[src/rtl/result_flags_pipe.sv]
// Result-flags pipeline: delays each instruction's flag-update class by STAGES
// cycles and merges the execution-unit flags into the architectural register.
module result_flags_pipe #(
  parameter int unsigned FLAG_W = 4,
  parameter int unsigned STAGES = 2,
  parameter int unsigned CNT_W  = $clog2(STAGES + 1)
) (
  input  logic              clk,
  input  logic              reset,
  input  logic              enable,
  input  logic              flush,
  input  logic              issue_valid,
  input  logic [2:0]        issue_class,
  input  logic [3:0]        result_flags,
  input  logic              flags_wr,
  input  logic [FLAG_W-1:0] flags_wr_data,
  output logic [FLAG_W-1:0] flags,
  output logic [FLAG_W-1:0] flags_next,
  output logic [2:0]        commit_class,
  output logic              pending,
  output logic [CNT_W-1:0]  pending_cnt
);

  typedef enum logic [2:0] {
    CLS_NO_OP        = 3'd0,
    CLS_LOAD_ARITH   = 3'd1,
    CLS_LOAD_ARITH_O = 3'd2,
    CLS_LOAD_LOGIC   = 3'd3,
    CLS_LOAD_MULT    = 3'd4,
    CLS_LOAD_SHIFT   = 3'd5
  } cls_e;

  logic [STAGES-1:0] r_vld;
  cls_e              r_cls [STAGES];
  logic [FLAG_W-1:0] r_flags;

  logic              w_issue_ok;
  logic              w_exit_vld;
  cls_e              w_exit_cls;
  logic [FLAG_W-1:0] w_merge;
  logic [FLAG_W-1:0] w_flags_next;
  logic [CNT_W-1:0]  w_cnt;

  // Reserved classes 6-7 fall outside the range and are stored as invalid NO_OPs.
  assign w_issue_ok = issue_valid && (issue_class >= 3'd1) && (issue_class <= 3'd5);
  assign w_exit_vld = r_vld[STAGES-1];
  assign w_exit_cls = r_cls[STAGES-1];

  always_ff @(posedge clk) begin
    if (reset) begin
      r_vld   <= '0;
      r_flags <= '0;
      for (int unsigned i = 0; i < STAGES; i++) r_cls[i] <= CLS_NO_OP;
    end else if (enable) begin
      r_flags <= w_flags_next;
      if (flush) begin
        r_vld <= '0;
        for (int unsigned i = 0; i < STAGES; i++) r_cls[i] <= CLS_NO_OP;
      end else begin
        r_vld[0] <= w_issue_ok;
        r_cls[0] <= w_issue_ok ? cls_e'(issue_class) : CLS_NO_OP;
        for (int unsigned i = 1; i < STAGES; i++) begin
          r_vld[i] <= r_vld[i-1];
          r_cls[i] <= r_cls[i-1];
        end
      end
    end
  end

  // Bit order is {O,N,Z,C}; bits above O are only touched by an explicit write.
  always_comb begin
    w_merge = r_flags;
    case (w_exit_cls)
      CLS_LOAD_ARITH, CLS_LOAD_SHIFT: w_merge[2:0] = result_flags[2:0];
      CLS_LOAD_ARITH_O:               w_merge[3:0] = result_flags;
      CLS_LOAD_LOGIC: begin
        w_merge[0]   = 1'b0;
        w_merge[2:1] = result_flags[2:1];
        w_merge[3]   = 1'b0;
      end
      CLS_LOAD_MULT: begin
        w_merge[0]   = result_flags[3];
        w_merge[3:1] = result_flags[3:1];
      end
      default: ;
    endcase
  end

  always_comb begin
    w_flags_next = r_flags;
    if (enable && flags_wr) w_flags_next = flags_wr_data;
    else if (w_exit_vld)    w_flags_next = w_merge;
  end

  always_comb begin
    w_cnt = '0;
    for (int unsigned i = 0; i < STAGES; i++) w_cnt = w_cnt + CNT_W'(r_vld[i]);
  end

  assign flags        = r_flags;
  assign flags_next   = w_flags_next;
  assign commit_class = w_exit_vld ? w_exit_cls : CLS_NO_OP;
  assign pending_cnt  = w_cnt;
  assign pending      = (w_cnt != '0);

endmodule

[config.mk]
export PLATFORM = ihp-sg13g2
export DESIGN_NAME = result_flags_pipe
export DESIGN_NICKNAME = d
export VERILOG_FILES = /design/src/rtl/result_flags_pipe.sv
export SDC_FILE = /design/constraint.sdc
export NUM_CORES = 1
export LEC_CHECK = 0
export ABC_AREA = 1
export BUFFER_PORTS_ARGS = -buffer_cell sg13g2_buf_2
export CAP_MARGIN = 25
export CORE_AREA = 18 18 81 84
export DETAILED_ROUTE_END_ITERATION = 8
export DIE_AREA = 0 0 99 102
export PLACE_DENSITY = 0.67
export SLEW_MARGIN = 20
export SYNTH_ARGS = -nofsm -noshare
export SYNTH_HDL_FRONTEND = slang
export SYNTH_SLANG_ARGS = --single-unit
[constraint.sdc]
create_clock -name clk -period 0.9 [get_ports clk]
set_clock_uncertainty 0.15 [all_clocks]
set_input_delay 0.09 -clock clk [delete_from_list [all_inputs] [get_ports clk]]
set_output_delay 0.09 -clock clk [all_outputs]
set_load 0.005 [all_outputs]
Word-level counts from Yosys, hierarchy flattened. Memories as Yosys holds them, arrays and structs flattened. Index checks and enable logic that the tools add are counted.

Flip-flop bits (word level): 6. Bits in writable memories: 6. Input port bits: 17. Output and inout port bits: 14. Logic and storage cells: 42. Memories kept: 1.

Memories: r_cls (words 2, bits a word 3, read ports 2, clocked after Yosys merged registers in 0, write ports 2, line 34) `cls_e r_cls [STAGES];`.

Add/subtract/negate cells: 1. Order comparisons: 2. Eq/ne operators: 5. Muxes and demuxes: 21. Bitwise logic cells: 4. Reductions and logical operators: 6.

Operator list (number): two-way mux 3 bit (6); two-way mux 1 bit (10); case mux 3 bit (3 select lines) (1); two-way mux 4 bit (2); == test 3 x 2 -> 1 bit, second input constant (2); == test 3 bit, second input constant (2); bitwise OR 1 bit (4); == test 3 x 1 -> 1 bit, second input constant (1); >= comparator 3 x 1 -> 1 bit, second input constant (1); <= comparator 3 bit, second input constant (1); logical AND 1 bit (3); OR reduction 3 bit (1); adder 1 x 1 -> 2 bit (1); two-way mux 2 bit (1); case mux 1 bit (2 select lines) (1); nonzero test 2 bit (1); OR reduction 2 bit (1).

Longest topological paths before layout. Gate-level depths: netlist of run 1.

Depth after elaboration: 6. Gate-level depth with buffers: 8. Mapped depth without buffers: 8.

Worst setup path before layout of run 1. No wires, ideal clock.

Kind: reg2reg. Start point: register r_vld[1]. End point: register r_flags[0], in the netlist flags[0]. Setup time: 0.119 ns. Arrival time: 0.655 ns. Required time: 0.631 ns. Setup slack: -0.024 ns. Cell stages (with the launch flop): 8. Buffers on the path: 0. Clock period less this slack: 0.924 ns. Cells stage by stage: dfrbpq_1 -> inv_1 -> a21oi_2 -> nand2_1 -> nand2_1 -> nand3_1 -> nand3_1 -> nand2_1.

Word-level cells in the longest chain between the ends: 2.

Ends and longest elaborated chain: start, declared (line 33) `logic [STAGES-1:0] r_vld;`; start signal, assigned by index (line 63) `r_vld[i] <= r_vld[i-1];`; two-way mux 4 bit (line 92) `else if (w_exit_vld) w_flags_next = w_merge;`; two-way mux 4 bit (line 91) `if (enable && flags_wr) w_flags_next = flags_wr_data;`; end signal, assigned (line 55) `r_flags <= w_flags_next;`; end, declared (line 35) `logic [FLAG_W-1:0] r_flags;`.

No other way between the ends. A chain may end at the register's enable or synchronous reset.

Worst setup path after layout of run 1.
Start point: register r_vld[1]. End point: output flags_next[0].

Word-level cells in the longest chain between the ends: 2.

Ends and longest elaborated chain: two-way mux 4 bit (line 92); two-way mux 4 bit (line 91); end, declared (line 18) `output logic [FLAG_W-1:0] flags_next,`.

No other way between the ends.

==> key figures, run 1 <==
Floorplan
  – # IOs: 31
  – Core area: 4010 um2
  – Die area: slightly above 10000 um2
  – Starting Density: 32.8%
  – Die H: 102 um
  – TAP cells: 0
  – Die Span X: 99 um
  – Cell Rows: 17

STA
  – Final Hold Violating Endpoints: 3
  – Crit share post-route: 128%
  – Endpoints failing setup: 9
  – RSZ-0062 raised after global routing: yes
  – Fin Hold WS: -0.00979 ns
  – Slew @ Worst Pin: 0.106 ns
  – Max transition margin: between 90% and 100%
  – Min setup slack post-route: -0.254 ns
  – Setup TNS: -1.46 ns
  – Max-fanout violation count: 0
  – Final worst path period need: around 1.2 ns
  – Max Freq: slightly below 0.9 GHz
  – Final max-slew violation count: 0

Yosys
  – Synth area leaders: dfrbpq_1 (45%), nand2_1 (20%), nand3_1 (6.9%), inv_1 (6.6%), o21ai_1 (6.2%)
  – Sequential-to-total area share from yosys stat: 44.8%
  – Syn Area/Cell: 12.5 um2
  – Cell Area, Synth: 1310 um2
  – FF+latch count, synth: 12
  – Synth warnings: 1
  – Distinct cells, synth: 15
  – Yosys top cell by area: dfrbpq_1
  – Yosys top cell area share: 44.8%
  – Post-synthesis cell count: 105

Power and ir drop
  – Lkg Pwr: about 130 nW
  – Power Dens Cells: ~530 nW/um2
  – Peak supply drop: 0.00525 V

Placement
  – HPWL Detailed: 2380 um
  – IO buf count: 30
  – Worst slack, placed: -0.0844 ns
  – GPL Wtd Cong: around 0.49
  – Placed inst area: 1800 um2

Clock tree
  – Clock slew at reported path FFs: 0.07 ns
  – Worst-skew pair later-pin latency: 0.17 ns
  – CTS Buffer Depth: 2
  – Root Driver: buf_2
  – # clock sinks: 12
  – TritonCTS buffer count: 3
  – H-tree depth: 1
  – CTS tree: built

Drt
  – TritonRoute pass-1 iters: 4
  – Metal4 Wirelength: 83 um
  – Wire per inst: 16.8 um
  – DRT Wirelength: 2960 um
  – Drt via density: 4.60
  – 1st-iter DRT viols: 27
  – Vias: 810
  – Remaining antenna violation count: 0
  – DRC Markers: 0
  – Metal2 wire length: around 1700 um
  – Metal3 Wirelength: 1190 um

Worst setup path
  – CP Class: reg -> out
  – CP Data Required Time: 0.66 ns
  – Startpoint Class: flip-flop
  – Crit path DAT: 0.91 ns
  – CP max FO: 4
  – Crit. End Element: primary output

Global route
  – GRT Util Overall: 4.18%
  – Vias in the first global route: 839
  – Initial antenna violation count: 0
  – Total grt overflow: 0
  – First-pass GRT wire length: roughly 4600 um
  – Largest net degree at the start of global routing: 7

Run
  – MaxCap Viol Count: 0

Cells and area
  – N_diodes: 0
  – Reg area: 595 um2
  – Area of the multi-input gates: 668 um2
  – Design area: a little under 2000 um2
  – Share of cells above drive strength 1: roughly a third
  – Final core occ: around half
  – Final nets: 195
  – Synthesis-to-finish area growth: 50.3%
  – Fillers: 264

Min path
  – Hold WC Path Type: in -> reg

Status
  – Failing checks: hold timing, setup timing
  – Outcome: finished with violations
## kinds of logic after synthesis
family                 after synthesis  synth area share [%]
other                                1                 0.552
and+or+nand+nor                     65                  40.1
buffers and inverters               16                  6.63
DFF                                 12                  44.8
AOI/OAI and AO/OA                   11                  8.01
## synthesized netlist by cell type
| master | n |
|---|---|
| nor2_1 | 4 |
| a21oi_1 | 1 |
| nand2_1 | 37 |
| inv_1 | 16 |
| o21ai_1 | 9 |
| nor2b_1 | 1 |
| and2_1 | 5 |
| nor2_2 | 2 |
| tiehi | 1 |
| nand4_1 | 1 |
| a21oi_2 | 1 |
| dfrbpq_1 | 12 |
| nand2b_2 | 1 |
| nand2b_1 | 4 |
| nand3_1 | 10 |
## path summary, 6_finish.rpt
kind / depth (start not counted) / slack (ns) / from / endpoint
worst min-delay path: 4 / -0.01 / reset / r_cls[0][2]$_SDFFCE_PN0P_
worst min register to register: 2 / 0.15 / r_cls[0][0]$_SDFFCE_PN0P_ / r_cls[0][0]$_SDFFCE_PN0P_
worst max-delay path: 7 / -0.25 / r_vld[1]$_SDFFE_PP0P_ / flags_next[0]
worst max register to register: 9 / -0.16 / r_vld[1]$_SDFFE_PP0P_ / flags[2]$_SDFFE_PP0P_
## registers in the layout (all words and copies together) (netlist names)
| register | count |
|---|---|
| r_cls | 6 |
| r_vld | 2 |
| flags | 4 |
## per-layer routing
metal / global-route usage (%) / up-vias / share of wire, %
Metal1: - / 466 / -
Metal3: 6.09 / 19 / 40
Metal5: 0 / - / 0
Metal4: 0 / 0 / 2.8
Metal2: 11.1 / 325 / 57
## where the power goes
part           switching, mW  internal, mW
sequential           0.00695         0.734
combinational         0.0597        0.0722
clock                  0.104        0.0668
total                  0.171         0.873
## per-stage QoR
stage	power, mW	hold slack, ns	std cells
finish	1.04	-0.00979	176
global placement	0.864	0.129	163
detailed placement	0.866	0.131	163
CTS	1.05	0.0183	173
global route	1.09	0.00700	176
floorplan	0.803	0.0620	116
## placed cells by master (no fill, tap or decap)
| master | n |
|---|---|
| a21oi_1 | 1 |
| a21oi_2 | 1 |
| and2_1 | 5 |
| buf_1 | 20 |
| buf_2 | 37 |
| dfrbpq_1 | 8 |
| dfrbpq_2 | 4 |
| dlygate4sd3_1 | 3 |
| inv_1 | 14 |
| inv_2 | 1 |
| inv_4 | 1 |
| nand2_1 | 30 |
| nand2_2 | 7 |
| nand2b_1 | 4 |
| nand2b_2 | 1 |
| nand3_1 | 10 |
| nand4_1 | 1 |
| nor2_1 | 2 |
| nor2_2 | 4 |
| nor2b_2 | 1 |
| o21ai_1 | 9 |
| tiehi | 12 |
## final cells by class
cell class / instances / area share (%)
multi-input cells: 76 / 33.8
flip-flops and latches: 12 / 30.1
repair buffers: 57 / 25.5
inverters: 16 / 4.78
tie cells: 12 / 4.41
clock buffers: 3 / 1.38
## worst max-delay path, stage by stage, from the launching register on
cell,delay (ns)
dfrbpq_2,0.22
inv_2,0.04
a21oi_2,0.10
nand2_2,0.09
nand2_2,0.04
nand3_1,0.09
and2_1,0.10
buf_2,0.08
## timing repair
item                                    in CTS  in global routing
pin swaps                                    2                  2
hold buffers                                 4                  0
endpoints found under the hold margin        3                  0
setup buffers                                5                  5
cloned                                       0                  0
resized for setup                           14                  3
endpoints found under the setup margin      14                 17
(Power assumes the default switching activity.)
==> run 2: changes to the inputs <==
- ABC_AREA: 1 -> 0
- PLACE_DENSITY: 0.67 -> 0.73
==> run 2 against run 1 <==
  * The flow finishes with violations (setup timing)
  * Synthesized area rose by 16%
  * Die area did not move
  * Design area rose by 14%
  * Highest routed layer unchanged
  * Maximum frequency fell by 9.7%
==> key figures, run 2 <==
Status
  – Outcome: finished with violations
  – Failing checks: setup timing

Yosys
  – Sequential-to-total area share from yosys stat: 38.6%
  – Cell Area, Synth: 1520 um2
  – Yosys top cell area share: 38.6%
  – Post-synthesis cell count: 103
  – Yosys top cell by area: dfrbpq_1
  – Commonest cells in the netlist: dfrbpq_1 (12), a21oi_1 (11), o21ai_1 (10)
  – Syn Area/Cell: 14.8 um2
  – Synth warnings: 1
  – Count leader, synth: dfrbpq_1
  – Distinct cells, synth: 27
  – Synth Flop Type: dfrbpq_1
  – FF+latch count, synth: 12
  – Synth area leaders: dfrbpq_1 (39%), a21oi_1 (6.5%), o21ai_1 (6.0%), and2_1 (5.4%), nand2_1 (4.3%)

Cells and area
  – Commonest non-fill, non-tap cell in the layout: buf_2
  – Area of the multi-input gates: 842 um2
  – Largest Register: r_cls
  – N_diodes: 0
  – Fillers: 225
  – Design area: between 2000 and 2500 um2
  – Reg area: 593 um2
  – Most frequent cells in the layout: buf_2 (38), buf_1 (20), tiehi (12), o21ai_1 (10)
  – Share of cells above drive strength 1: 30.9%
  – Synthesis-to-finish area growth: 47.5%
  – Final nets: 197
  – Max reg flops: 6

Clock tree
  – # clock sinks: 12
  – Worst-skew pair later-pin latency: ~0.17 ns
  – Clock slew at reported path FFs: 0.08 ns
  – CTS Buffer Depth: 2
  – CTS tree: built
  – TritonCTS buffer count: 3
  – H-tree depth: 1
  – Root Driver: buf_2

Worst setup path
  – Crit path DAT: 1.04 ns
  – Crit-path cells: buf_1, or4_1, o21ai_1, a221oi_1, mux2_1, buf_2
  – Worst path slowest cell: dfrbpq_2
  – Critical R2R Launch: r_cls[0][5]$_SDFFCE_PN0P_
  – Critical path's top delay family: flip-flops
  – CP max FO: 5
  – Crit path depth: 6
  – Reg2Reg Setup Slack: -0.26 ns
  – CP startpoint: r_cls[0][5]$_SDFFCE_PN0P_
  – CP Data Required Time: 0.66 ns
  – Buf+Inv Stages, Crit Path: 2
  – CP Capture Point: flags_next[2]
  – Startpoint Class: flip-flop
  – Critical Path Max Stage Delay: 0.24 ns
  – Critical R2R Capture: flags[2]$_SDFFE_PP0P_
  – Worst r2r path cells: 7
  – Crit. End Element: primary output
  – CP Class: reg -> out

Drt
  – TritonRoute pass-1 iters: 4
  – DRT Wirelength: 3570 um
  – DRC Markers: 0
  – Vias: 948
  – Drt via density: 5.33
  – Remaining antenna violation count: 0
  – Wire per inst: about 20 um
  – 1st-iter DRT viols: 63

Power and ir drop
  – Power Dens Cells: 487 nW/um2
  – Peak supply drop: 0.00294 V
  – Internal power: 897 uW
  – Sw power: 198 uW
  – Lkg Pwr: between 100 and 150 nW
  – Clock network fraction of design power: 16.4%
  – Seq pwr share: 67.9%
  – Combinational group share of total power: 15.7%
  – Switching Share: between 10% and 20%

STA
  – Fin Hold WS: 0.00717 ns
  – Final Hold Violating Endpoints: 0
  – Min setup slack post-route: -0.377 ns
  – Max Freq: 0.783 GHz
  – Crit share post-route: 142%
  – Max-fanout violation count: 0
  – Slew @ Worst Pin: 0.205 ns
  – Final max-slew violation count: 0
  – Max transition margin: about nine tenths
  – RSZ-0062 raised after global routing: yes
  – Final worst path period need: roughly 1.3 ns
  – Endpoints failing setup: 14

Run
  – MaxCap Viol Count: 0

Floorplan
  – Cell Rows: 17
  – Core area: 4010 um2
  – Die H: approximately 100 um
  – Die area: 10100 um2
  – TAP cells: 0
  – Die Span X: 99 um
  – Starting Density: 38.0%
  – # IOs: 31

Placement
  – IO buf count: 30
  – GPL Wtd Cong: 0.495
  – HPWL Detailed: 2880 um
  – Placed inst area: 2000 um2

Global route
  – Vias in the first global route: 1010
  – First-pass GRT wire length: 5980 um
  – GRT Util Overall: under 10%
  – Initial antenna violation count: 0
  – Largest net degree at the start of global routing: 9
  – Total grt overflow: 0

Min path
  – Hold WC Path Type: in -> reg
==> run 2: cell types whose count changed in the layout (fill, tap and decap cells not counted), sizes merged, moves of 4 or more <==
| cell | change |
|---|---|
| nand2 | -28 |
| and2 | +4 |
| buf | +7 |
| nand3 | -9 |
| inv | -12 |
| a22oi | +4 |
| a21oi | +9 |
| nand3b | +4 |
==> run 2: repair_timing <==
action	in CTS	in global routing
hold buffers	5	0
gates cloned	0	0
endpoints found under the setup margin	14	17
resized for setup	11	7
setup buffers	8	3
endpoints found under the hold margin	6	0
pin swaps	13	8
==> run 2: logic make-up (layout without fill, tap and decap cells) <==
| group | count (synthesis) | count (layout) | synth area share (%) |
|---|---|---|---|
| other | 1 | 12 | 0.476 |
| xor gates and xnor gates | 2 | 2 | 1.90 |
| muxes | 3 | 3 | 3.57 |
| AOI/OAI and AO/OA | 28 | 28 | 18.2 |
| buffers and inverters | 9 | 73 | 7.50 |
| DFF | 12 | 12 | 38.6 |
| and+or+nand+nor | 48 | 48 | 29.8 |
==> run 2: through the flow <==
step           util [%]  setup WS [ns]  power (mW)  instances  setup TNS [ns]
3_5_place_dp       50.0         -0.183       0.909        162           -1.24
5_1_grt            56.1         -0.465        1.14        178           -3.51
4_1_cts            55.3         -0.386        1.10        177           -2.56
2_1_floorplan         -        -0.0931       0.828        114          -0.377
6_report           56.1         -0.377        1.10        178           -2.59
3_3_place_gp       50.0         -0.129       0.905        162          -0.926
==> run 2: per-layer routing <==
layer	track usage [%]	wire, um
Metal2	14.3	2110
Metal3	7.06	1390
Metal4	0.188	67
Metal5	0	0
==> run 2: power groups by stage <==
stage	logic, mW	registers (mW)	clock network, mW
6_report	0.172	0.744	0.180
5_1_grt	0.190	0.743	0.203
4_1_cts	0.169	0.742	0.188
3_5_place_dp	0.151	0.758	0
3_3_place_gp	0.147	0.758	0
2_1_floorplan	0.0708	0.757	0
==> run 2: how the worst min path moves through the flow <==
| stage | from | to | slack (ns) | cells past startpoint |
|---|---|---|---|---|
| 3_5_place_dp | reset | flags[3]$_SDFFE_PP0P_ | 0.09 | 2 |
| 6_report | flush | r_cls[0][4]$_SDFFCE_PN0P_ | 0.007 | 3 |
| 2_1_floorplan | issue_class[0] | r_cls[0][0]$_SDFFCE_PN0P_ | 0.05 | 2 |
| 3_3_place_gp | reset | flags[3]$_SDFFE_PP0P_ | 0.09 | 2 |
| 5_1_grt | flush | r_cls[0][4]$_SDFFCE_PN0P_ | 0.004 | 3 |
| 4_1_cts | flush | r_cls[0][4]$_SDFFCE_PN0P_ | 0.005 | 3 |
==> run 2: area by class of cell <==
class	count	area share (%)
sequential	12	26.4
tie	12	3.87
clock buffer	3	1.21
inverter	4	0.969
timing repair buffer	66	30.1
multi-input combinational	81	37.4
==> run 2: tightest hold or removal path: stages <==
cell and delay, ns:
buf_2 0.07, nand3b_1 0.08, a21oi_1 0.05
==> run 3: changes to the inputs <==
- PLACE_DENSITY: 0.73 -> 0.62
==> run 3 against run 2 <==
  * The flow still finishes with violations (setup timing)
  * Design area is 0.56% higher
  * Maximum frequency is 0.12% lower
  * Clock-buffer cell count is 1 higher
  * Flip-flop and latch count stayed put
  * Highest routed layer unchanged
  * Die area stayed put
  * Via count is 6.1% higher
  * First-iteration DRC count is 38% lower
  * Non-clock buffer count is 6 higher
  * Routed wire length is 1.2% higher
  * Sequential power hardly changed
  * Sequential share of layout area is 0.15 points lower
  * Worst hold slack better by 0.010 ns
  * Largest power group unchanged
==> key figures, run 3 (synthesis results as in run 2) <==
Clock tree
  – # clock sinks: 12
  – CTS tree: built
  – TritonCTS buffer count: 3
  – Root Driver: buf_2
  – Worst-skew pair later-pin latency: 0.17 ns
  – CTS Buffer Depth: 2
  – H-tree depth: 1
  – Clock slew at reported path FFs: 0.06 ns

STA
  – Crit share post-route: 142%
  – Max Freq: 0.782 GHz
  – RSZ-0062 raised after global routing: yes
  – Endpoints failing setup: 14
  – Final max-slew violation count: 0
  – Max-fanout violation count: 0
  – Min setup slack post-route: -0.379 ns
  – Fin Hold WS: between 0.015 and 0.02 ns
  – Final worst path period need: 1.28 ns
  – Max transition margin: approximately 92%
  – Slew @ Worst Pin: 0.201 ns
  – Final Hold Violating Endpoints: 0

Floorplan
  – Die area: 10100 um2
  – # IOs: 31
  – Die H: approximately 100 um
  – Core area: 4010 um2
  – Cell Rows: 17
  – Die Span X: 99 um
  – Starting Density: 38.0%
  – TAP cells: 0

Cells and area
  – Commonest non-fill, non-tap cell in the layout: buf_2
  – Largest Register: r_cls
  – Synthesis-to-finish area growth: 48.3%
  – Fillers: 241
  – Final nets: 203
  – Max reg flops: 6
  – N_diodes: 0
  – Share of cells above drive strength 1: 29.2%
  – Area of the multi-input gates: 836 um2
  – Most frequent cells in the layout: buf_2 (39), buf_1 (27), tiehi (12), a21oi_1 (10), o21ai_1 (10)
  – Reg area: 593 um2

Drt
  – Wire per inst: 19.5 um
  – Vias: 1006
  – DRC Markers: 0
  – DRT Wirelength: 3610 um
  – Drt via density: 5.44
  – 1st-iter DRT viols: 39
  – TritonRoute pass-1 iters: 4
  – Remaining antenna violation count: 0

Min path
  – Hold WC Path Type: in -> reg
  – Hold path startpoint: flush
  – Worst Hold Path EP: r_cls[0][5]$_SDFFCE_PN0P_
  – Worst hold path depth: 3

Global route
  – Metal2 Usage GRT: between 10% and 20%
  – GRT Util Overall: 5.12%
  – Largest net degree at the start of global routing: 9
  – Total grt overflow: 0
  – Initial antenna violation count: 0
  – First-pass GRT wire length: 5850 um
  – Vias in the first global route: 1042
  – Metal3 Use GR: 7.54%
  – Grt peak-use layer: Metal2
  – GR Util Metal4: less than 1%

Placement
  – IO buf count: 30
  – HPWL Detailed: 2840 um
  – GPL Wtd Cong: 0.470

Worst setup path
  – Worst path slowest cell: dfrbpq_2
  – Startpoint Class: flip-flop
  – Most used cell, CP: nand2_2
  – Worst r2r path cells: 8
  – Crit path DAT: about 1.0 ns
  – Crit-path cells: buf_1, buf_8, nand2_2, nand2_2, a221oi_1, a21oi_1, buf_2
  – CP Data Required Time: 0.66 ns
  – Crit. End Element: primary output
  – CP max FO: 7
  – Buf+Inv Stages, Crit Path: 3
  – Critical path's top delay family: compound AO/OA/AOI/OAI gates
  – Critical R2R Launch: r_cls[0][5]$_SDFFCE_PN0P_
  – Reg2Reg Setup Slack: -0.26 ns
  – Critical R2R Capture: flags[0]$_SDFFE_PP0P_
  – Critical Path Max Stage Delay: 0.22 ns
  – CP Class: reg -> out

Power and ir drop
  – Total power: 1.10 mW
  – Lkg Pwr: 121 nW
  – Peak supply drop: 0.00923 V
  – Power Dens Cells: 488 nW/um2

Status
  – Failing checks: setup timing
  – Outcome: finished with violations

Run
  – MaxCap Viol Count: 0
run 3: cell types whose count changed in the layout (fill, tap and decap cells not counted), sizes merged:
cell / delta
buf: +7
run 3: final cells by class:
class                   instances  share of cell area [%]
clock buffers                   4                    1.52
inverters                       4                   0.963
multi-input cells              81                    37.0
flip-flops and latches         12                    26.2
tie cells                      12                    3.85
repair buffers                 72                    30.4
run 3: worst min-delay path: cells and delay by family:
kind	cells	cell delay, ns
AND/OR/NAND/NOR	1	0.08
AO/OA/AOI/OAI	1	0.06
buffers and inverters	1	0.08
run 3: stage by stage:
stage / utilization, % / instance area, um2 / TNS [ns] / cells / setup slack [ns]
after floorplan: - / 1610 / -0.377 / 114 / -0.0931
after global placement: 50.5 / 2020 / -1.09 / 165 / -0.162
after detailed placement: 50.5 / 2020 / -1.47 / 165 / -0.197
after CTS: 55.6 / 2230 / -2.62 / 182 / -0.379
after global routing: 56.4 / 2260 / -3.80 / 185 / -0.479
final: 56.4 / 2260 / -2.65 / 185 / -0.379
run 3: routing by layer:
| metal | wire [um] | vias up | share of wire [%] |
|---|---|---|---|
| Metal1 | - | 527 | - |
| Metal2 | 1950 | 455 | 54 |
| Metal3 | 1530 | 24 | 42 |
| Metal4 | 132 | 0 | 3.7 |
| Metal5 | 0 | - | 0 |
run 3: worst max path at each step:
| stage | startpoint | endpoint | cells after the start | slack, ns |
|---|---|---|---|---|
| 2_1_floorplan | r_cls[0][4]$_SDFFCE_PN0P_ | flags[0]$_SDFFE_PP0P_ | 5 | -0.09 |
| 3_3_place_gp | r_cls[0][5]$_SDFFCE_PN0P_ | flags[1]$_SDFFE_PP0P_ | 6 | -0.16 |
| 3_5_place_dp | r_cls[0][5]$_SDFFCE_PN0P_ | flags_next[1] | 5 | -0.20 |
| 4_1_cts | r_cls[0][5]$_SDFFCE_PN0P_ | flags_next[1] | 6 | -0.38 |
| 5_1_grt | r_cls[0][5]$_SDFFCE_PN0P_ | flags_next[3] | 6 | -0.48 |
| 6_report | r_cls[0][5]$_SDFFCE_PN0P_ | flags_next[0] | 7 | -0.38 |
run 3: repair_timing:
item / CTS / global route
pin swaps: 14 / 5
endpoints found under the setup margin: 14 / 17
resized for setup: 7 / 5
hold buffers: 5 / 0
endpoints found under the hold margin: 8 / 0
setup buffers: 8 / 4
run 3: where the power goes:
group / switching (mW) / total, mW / internal [mW]
sequential: 0.00908 / 0.744 / 0.735
combinational: 0.0758 / 0.172 / 0.0960
clock: 0.110 / 0.189 / 0.0791
total: 0.195 / 1.10 / 0.910
